`config.mk`:
```
export PLATFORM = ihp-sg13g2
export DESIGN_NAME = quad_updown_decoder
export DESIGN_NICKNAME = d
export VERILOG_FILES = /design/src/rtl/quad_updown_decoder.sv
export SDC_FILE = /design/constraint.sdc
export NUM_CORES = 1
export LEC_CHECK = 0
export BUFFER_PORTS_ARGS = -buffer_cell sg13g2_buf_4
export CORE_AREA = 18 18 81 84
export CTS_BUF_LIST = sg13g2_buf_2
export DETAILED_ROUTE_END_ITERATION = 10
export DIE_AREA = 0 0 99 102
export PLACE_DENSITY = 0.6
export SYNTH_ARGS = -nofsm -noshare
export SYNTH_HDL_FRONTEND = slang
export SYNTH_SLANG_ARGS = --single-unit
```
`constraint.sdc`:
```
create_clock -name clk -period 1.05 [get_ports clk]
set_input_delay 0.21 -clock clk [delete_from_list [all_inputs] [get_ports clk]]
set_output_delay 0.21 -clock clk [all_outputs]
set_load 0.005 [all_outputs]
```
`src/rtl/quad_updown_decoder.sv`:
```
// quad_updown_decoder
//   Quadrature (A/B) decoder producing registered up/down step pulses and a
//   local modulo-16 position count with wrap carry and a sticky error flag for
//   illegal (double-bit) transitions.
//
// Ports
//   clk      : sole clock, rising edge
//   rst      : asynchronous, active-high reset
//   a, b     : quadrature phases, asynchronous to clk
//   en       : step enable; steps are discarded while low
//   err_clr  : synchronous clear of err
//   up, down : one-cycle registered step pulses (forward / reverse)
//   count    : position count, modulo 16
//   carry    : one-cycle pulse when count wraps (15->0 on up, 0->15 on down)
//   err      : sticky illegal-transition flag
//
// State | meaning
// INIT  | synchronizer refilling after reset; {ap,bp} loaded each edge, no decode
// TRACK | {ap,bp} loaded each edge, transitions decoded into steps
module quad_updown_decoder #(
    parameter int SYNC_STAGES = 2
) (
    input  logic       clk,
    input  logic       rst,
    input  logic       a,
    input  logic       b,
    input  logic       en,
    input  logic       err_clr,
    output logic       up,
    output logic       down,
    output logic [3:0] count,
    output logic       carry,
    output logic       err
);

    typedef enum logic {
        INIT  = 1'b0,
        TRACK = 1'b1
    } state_t;

    state_t state, state_nxt;

    logic [SYNC_STAGES-1:0] a_sync;
    logic [SYNC_STAGES-1:0] b_sync;
    logic                   as, bs;
    logic                   ap, bp;
    logic [2:0]             init_cnt, init_cnt_nxt;
    logic                   fwd, rev, illegal;
    logic                   step_up, step_dn;

    always_ff @(posedge clk or posedge rst) begin
        if (rst) begin
            a_sync <= '0;
            b_sync <= '0;
        end else begin
            a_sync <= {a_sync[SYNC_STAGES-2:0], a};
            b_sync <= {b_sync[SYNC_STAGES-2:0], b};
        end
    end

    assign as = a_sync[SYNC_STAGES-1];
    assign bs = b_sync[SYNC_STAGES-1];

    // The synchronizer is cleared by reset, so right after release its output
    // still shows the cleared value and not the pins. INIT therefore stays
    // until the first real sample has reached {as,bs} and been loaded into
    // {ap,bp}: SYNC_STAGES+1 edges, timed by a down-counter. Decoding sooner
    // would see a fake 00 -> pins transition.
    always_comb begin
        state_nxt    = state;
        init_cnt_nxt = init_cnt;
        fwd          = 1'b0;
        rev          = 1'b0;
        illegal      = 1'b0;
        case (state)
            INIT: begin
                if (init_cnt == 3'd0) begin
                    state_nxt = TRACK;
                end else begin
                    init_cnt_nxt = init_cnt - 3'd1;
                end
            end
            TRACK: begin
                case ({ap, bp, as, bs})
                    4'b0001, 4'b0111, 4'b1110, 4'b1000: fwd = 1'b1;
                    4'b0100, 4'b1101, 4'b1011, 4'b0010: rev = 1'b1;
                    default: ;
                endcase
                illegal = (ap ^ as) & (bp ^ bs);
            end
            default: state_nxt = INIT;
        endcase
    end

    assign step_up = fwd & en;
    assign step_dn = rev & en;

    always_ff @(posedge clk or posedge rst) begin
        if (rst) begin
            state    <= INIT;
            init_cnt <= 3'(SYNC_STAGES);
            ap       <= 1'b0;
            bp       <= 1'b0;
            up       <= 1'b0;
            down     <= 1'b0;
            count    <= 4'd0;
            carry    <= 1'b0;
            err      <= 1'b0;
        end else begin
            state    <= state_nxt;
            init_cnt <= init_cnt_nxt;
            // Previous pair tracks regardless of en so enabling never
            // produces a stale step.
            ap       <= as;
            bp       <= bs;
            up       <= step_up;
            down     <= step_dn;
            carry    <= (step_up && count == 4'd15) || (step_dn && count == 4'd0);
            if (step_up) begin
                count <= count + 4'd1;
            end else if (step_dn) begin
                count <= count - 4'd1;
            end
            // A new illegal transition takes priority over a clear.
            err      <= illegal | (err & ~err_clr);
        end
    end

endmodule
```
==> results of run 1 <==
[through the flow]
step	power (mW)	hold WS [ps]	instance area [um^2]	setup WS [ps]	util, %
4_1_cts	1.618	102.6	1600	95.11	39.91
3_5_place_dp	1.370	185.3	1544	115.1	38.51
2_1_floorplan	1.220	183.6	1330	187.2	-
5_1_grt	1.682	74.63	1600	0.5662	39.91
3_3_place_gp	1.367	184.3	1544	135.6	38.51
6_report	1.594	113.0	1600	108.8	39.91
[kinds of logic (layout without fill, tap and decap cells)]
family | Yosys count | count (layout)
buffers and inverters | 7 | 30
XOR/XNOR | 10 | 10
AND/OR/NAND/NOR | 16 | 16
multiplexers | 2 | 2
flip-flops | 18 | 18
AO/OA/AOI/OAI | 8 | 8
[state kept, by name (all words and copies together), names as in the netlist]
register  cells
count         4
init_cnt      3
a_sync        2
b_sync        2
ap            1
bp            1
carry         1
down          1
err           1
state         1
up            1
[worst reg2reg max path, stage by stage (launching register included)]
cell and delay (ps):
dfrbpq_1 220, xnor2_1 140, nor4_2 220, mux2_1 150, xor2_1 90
[Yosys cell counts (all sizes together), types with 2 or more instances]
| cell type | count |
|---|---|
| nor2 | 5 |
| mux2 | 2 |
| nand3 | 2 |
| nor4 | 2 |
| dfrbpq | 18 |
| nand2 | 6 |
| xnor2 | 5 |
| xor2 | 5 |
| inv | 7 |
| o21ai | 6 |
[routing by layer]
layer	track usage (%)	vias up
Metal1	-	256
Metal2	6.347	181
Metal3	5.537	4
Metal4	0	0
Metal5	0	-
[area by class of cell]
cell class	count	area, um^2	share of cell area (%)
Clock buffer	5	45.36	2.834
Clock inverter	2	10.89	0.6803
Inverter	7	38.10	2.381
Multi-Input combinational cell	36	410.1	25.62
Sequential cell	18	881.8	55.10
Timing Repair Buffer	16	214.1	13.38
[path summary, 6_finish.rpt]
| path | start | endpoint | slack [ps] | cells after the start |
|---|---|---|---|---|
| min reg2reg | b_sync[0] | b_sync[1] | 200 | 0 |
| max in group asynchronous | rst | b_sync[1] | 500 | 3 |
| min | a | a_sync[0] | 110 | 1 |
| max | b_sync[1] | count[2] | 110 | 4 |
| max reg2reg | b_sync[1] | count[2] | 110 | 4 |
| min in group asynchronous | rst | init_cnt[2] | 360 | 2 |
[power groups by stage]
stage                     Sequential (mW)  Combinational [mW]  Clock, mW
after global routing                 1.11               0.274      0.294
after global placement               1.12               0.250          0
after CTS                            1.10               0.253      0.262
final                                1.10               0.245      0.247
after detailed placement             1.12               0.251          0
after floorplan                      1.11               0.114          0
==> run metrics, run 1 <==
most common cell after layout, fill and taps aside=dfrbpq_1; Sequential Power Share=69.1%; Final #Nets=90; Synth top area share=66.30%; simple-gate share of the synthesized area=11.60%; DR iter-0 viols=16; IO Pins=14; post-synthesis xor/xnor area fraction=10.91%; Syn. warnings=1; gr ovfl total=0; clock sinks=18; DRC=0; Fill cells=248; post_cts resized=0; antenna violations before repair=0; status=complete, no violations; via count=441; row count=17; net count after synthesis=67; fmax=1062 MHz; Finished Layout Cells=84; Netlist cell types=14; max_slew headroom=92.16%; port bufs=13; drt first pass iters=3; Max Cap Viol=0; Avg Cell Area, Syn=21.80 um^2; Bufs on Longest Clock Path=2; Synth area leader=dfrbpq_1; die span in y=102 um; die width=99 um; Net Sw Power=296.4 uW; P_int=1.297 mW; Slew @ Worst Pin=196.6 ps; antenna cells=0; Synth Cell Area=1330 um^2; top layer in use=Metal4; largest net degree at the start of global routing=8; power density over the cells=996.0 nW/um^2; GP Congestion=0.4914; largest family of logic cells by synthesized area=simple AND/OR/NAND/NOR gates; drt total wl=1730 um; Seq cells post-synth=18; Seq/Total Area, Yosys=66.30%; Worst Path Required=1110 ps; Core ar.=4010 um^2; root buf cell=buf_2; Area growth syn-to-layout=20.33%; max-fanout violation count=0; CP top delay family=XOR/XNOR gates; worst-path fanout max=4; main flop type after synthesis=dfrbpq_1; clk slew on worst S/H paths=50 ps; slowest stage delay, CP=220 ps; Worst VDD drop=4.025 mV; Final period util=89.64%; critical path capture point type=flip-flop; post-synthesis mux area share=2.729%; critical path type=reg2reg; CTS tree=built; CTS Hold Bufs=0; switching part of the total=18.60%; fin. max-slew vios=0; Worst-Skew Late Latency=180 ps; DR vias/cell=5.250; share of post-route cells with drive strength above 1=27.38%; compound-gate portion of the synthesized area=5.591%; Final HPWL DP=1364 um; Pleak=158.7 nW; dpl cells=77; DRT Metal2 WL=924 um; Worst setup SP type=flip-flop; WP buf/inv=0; Final Hold Fails=0; setup_tns=0 ps; Metal3 Wirelength=794 um; Gate Count Post-Synth=61; critical path's slowest cell=dfrbpq_1; CTS Buf Count=5; clock power share=15.5%; final setup fails=0; Tapcells=0; Post-Route Skew=4.537 ps; Starting Density=33.17%; WL Metal4=11 um; postcts setup bufs=0; vias in the first global route=528; first-pass GRT wire length=3016 um; WP data arrival=1000 ps; H-tree levels=2; most frequent cells in the layout=dfrbpq_1, buf_4, inv_1; DR WL/cell=20.60 um; crit path cell chain=xnor2_1, nor4_2, mux2_1, xor2_1; worst min-delay path class=in2reg; largest cells by area after synthesis=dfrbpq_1, xnor2_1, xor2_1, o21ai_1, nor4_2; All-Layer GR Usage=2.962%; die area=10,100 um^2; post-route ant nets=0; Logic pwr share=15.4%; crit path time final=941.2 ps; RSZ-0062 raised after global routing=no
No activity file was read; power rests on OpenSTA's default activity.
==> run 2: changes to the inputs <==
ABC_AREA = 1   (was default)
==> run 2 against run 1 <==
Compared with the run above:
- area after synthesis up 0.55%
- register-to-register slack about the same
- clock skew up 5.6 ps
- clock power about the same
==> run metrics, run 2 <==
Worst setup SP type=flip-flop; largest cells by area after synthesis=dfrbpq_1, nand2_1, xor2_1, inv_1, o21ai_1; Seq/Total Area, Yosys=65.94%; Max Cap Viol=0; fmax=1052 MHz; Syn. warnings=1; H-tree levels=2; DR vias/cell=5.548; antenna cells=0; net count after synthesis=75; Fill cells=253; worst-path fanout max=4; max reg flops=4; Slew @ Worst Pin=168.0 ps; Starting Density=33.35%; Commonest cells post-synth=dfrbpq_1, nand2_1, inv_1; Core Util, Final=40.27%; drt first pass iters=4; worst min-delay path class=in2reg; Worst-Skew Late Latency=190 ps; Tapcells=0; Worst VDD drop=8.064 mV; Post-Route Skew=10.09 ps; most common cell after layout, fill and taps aside=dfrbpq_1; die area=10,100 um^2; port bufs=13; storage element area=881.8 um^2; Final Cell Area=1615 um^2; most numerous cell in the Yosys netlist=dfrbpq_1; DR iter-0 viols=24; final setup fails=0; Core ar.=4010 um^2; Top reg by flops=count; Final HPWL DP=1368 um; clk slew on worst S/H paths=50 ps; post-route ant nets=0; Final #Nets=99; switching part of the total=19.34%; Worst Path Required=1120 ps; Netlist cell types=16; critical path type=reg2reg; Gate Count Post-Synth=69; status=complete, no violations; antenna violations before repair=0; share of post-route cells with drive strength above 1=25.81%; max_slew headroom=93.30%; via count=516; root buf cell=buf_2; Bufs on Longest Clock Path=2; All-Layer GR Usage=3.077%; Synth area leader=dfrbpq_1; DR WL/cell=19.62 um; vias in the first global route=513; IO Pins=14; most frequent cells in the layout=dfrbpq_1, buf_4, nand2_1; WP data arrival=1020 ps; Pleak=157.2 nW; Post-DP Area=1550 um^2; Logic pwr share=16.3%; Min Hold Slack=109.1 ps; row count=17; clock power share=15.4%; Synth top area share=65.94%; Power Total=1.594 mW; GP Congestion=0.4703; die span in y=102 um; crit path time final=950.6 ps; Final Hold Fails=0; fin. max-slew vios=0; drt total wl=1825 um; Final period util=90.53%; P_int=1.285 mW; CTS tree=built; Avg Cell Area, Syn=19.38 um^2; Sequential Power Share=68.3%; max-fanout violation count=0; Net Sw Power=308.3 uW; setup_tns=0 ps; gr ovfl total=0; clock sinks=18; die width=99 um; CTS Buf Count=5; Seq cells post-synth=18; largest net degree at the start of global routing=8; DRC=0; main flop type after synthesis=dfrbpq_1; Multi-input gate area=411.9 um^2; first-pass GRT wire length=3139 um; critical path capture point type=flip-flop; Area growth syn-to-layout=20.76%; power density over the cells=987.1 nW/um^2; Top Registers=count (4), init_cnt (3); Synth Cell Area=1337 um^2
run 2: layout make-up:
class	count	area share, %
multi-input cells	43	25.51
flip-flops and latches	18	54.61
repair buffers	17	13.60
inverters	8	2.809
clock buffers	5	2.809
clock inverters	2	0.6742
run 2: final timing paths:
path | from | to | slack, ps | cells past startpoint
setup / recovery | b_sync[1] | count[3] | 100 | 6
hold / removal | a | a_sync[0] | 110 | 1
setup reg to reg | b_sync[1] | count[3] | 100 | 6
hold reg to reg | a_sync[0] | a_sync[1] | 190 | 0
max in group asynchronous | rst | init_cnt[1] | 470 | 3
min in group asynchronous | rst | count[1] | 350 | 2
run 2: what timing repair did:
action,4_1_cts,5_1_grt
resized for setup,0,1
endpoints found under the setup margin,0,1
hold buffers,0,0
setup buffers,0,1
run 2: per-layer routing:
metal	wire length (um)	vias to the layer above	GRT usage (%)
Metal1	-	279	-
Metal2	939	227	7.522
Metal3	839	10	5.017
Metal4	47	0	0
Metal5	0	-	0
run 2: critical path, cell delays in order (launching register included):
cell      delay [ps]
dfrbpq_1         220
xnor2_1          150
nor2b_1          130
nand4_1          150
buf_1            110
nand3_1           40
nand2_1           50
run 2: cell families (layout without fill, tap and decap cells):
family | count (synthesis) | after routing | share of synthesized area, %
AO/OA/AOI/OAI | 6 | 6 | 4.071
flip-flops | 18 | 18 | 65.94
buffers and inverters | 8 | 32 | 3.256
AND/OR/NAND/NOR | 30 | 30 | 19.13
XOR/XNOR | 7 | 7 | 7.598
run 2: power groups by stage:
stage	Combinational [mW]	Sequential [mW]	Clock [mW]
4_1_cts	0.265	1.09	0.255
2_1_floorplan	0.130	1.09	0
3_3_place_gp	0.262	1.10	0
3_5_place_dp	0.263	1.10	0
5_1_grt	0.295	1.10	0.288
6_report	0.259	1.09	0.245
run 2: stage by stage:
step | instances | setup WS, ps
after floorplan | 69 | 218.8
after global placement | 85 | 82.01
after detailed placement | 85 | 68.52
after CTS | 92 | 102.4
after global routing | 93 | -16.19
final | 93 | 99.43
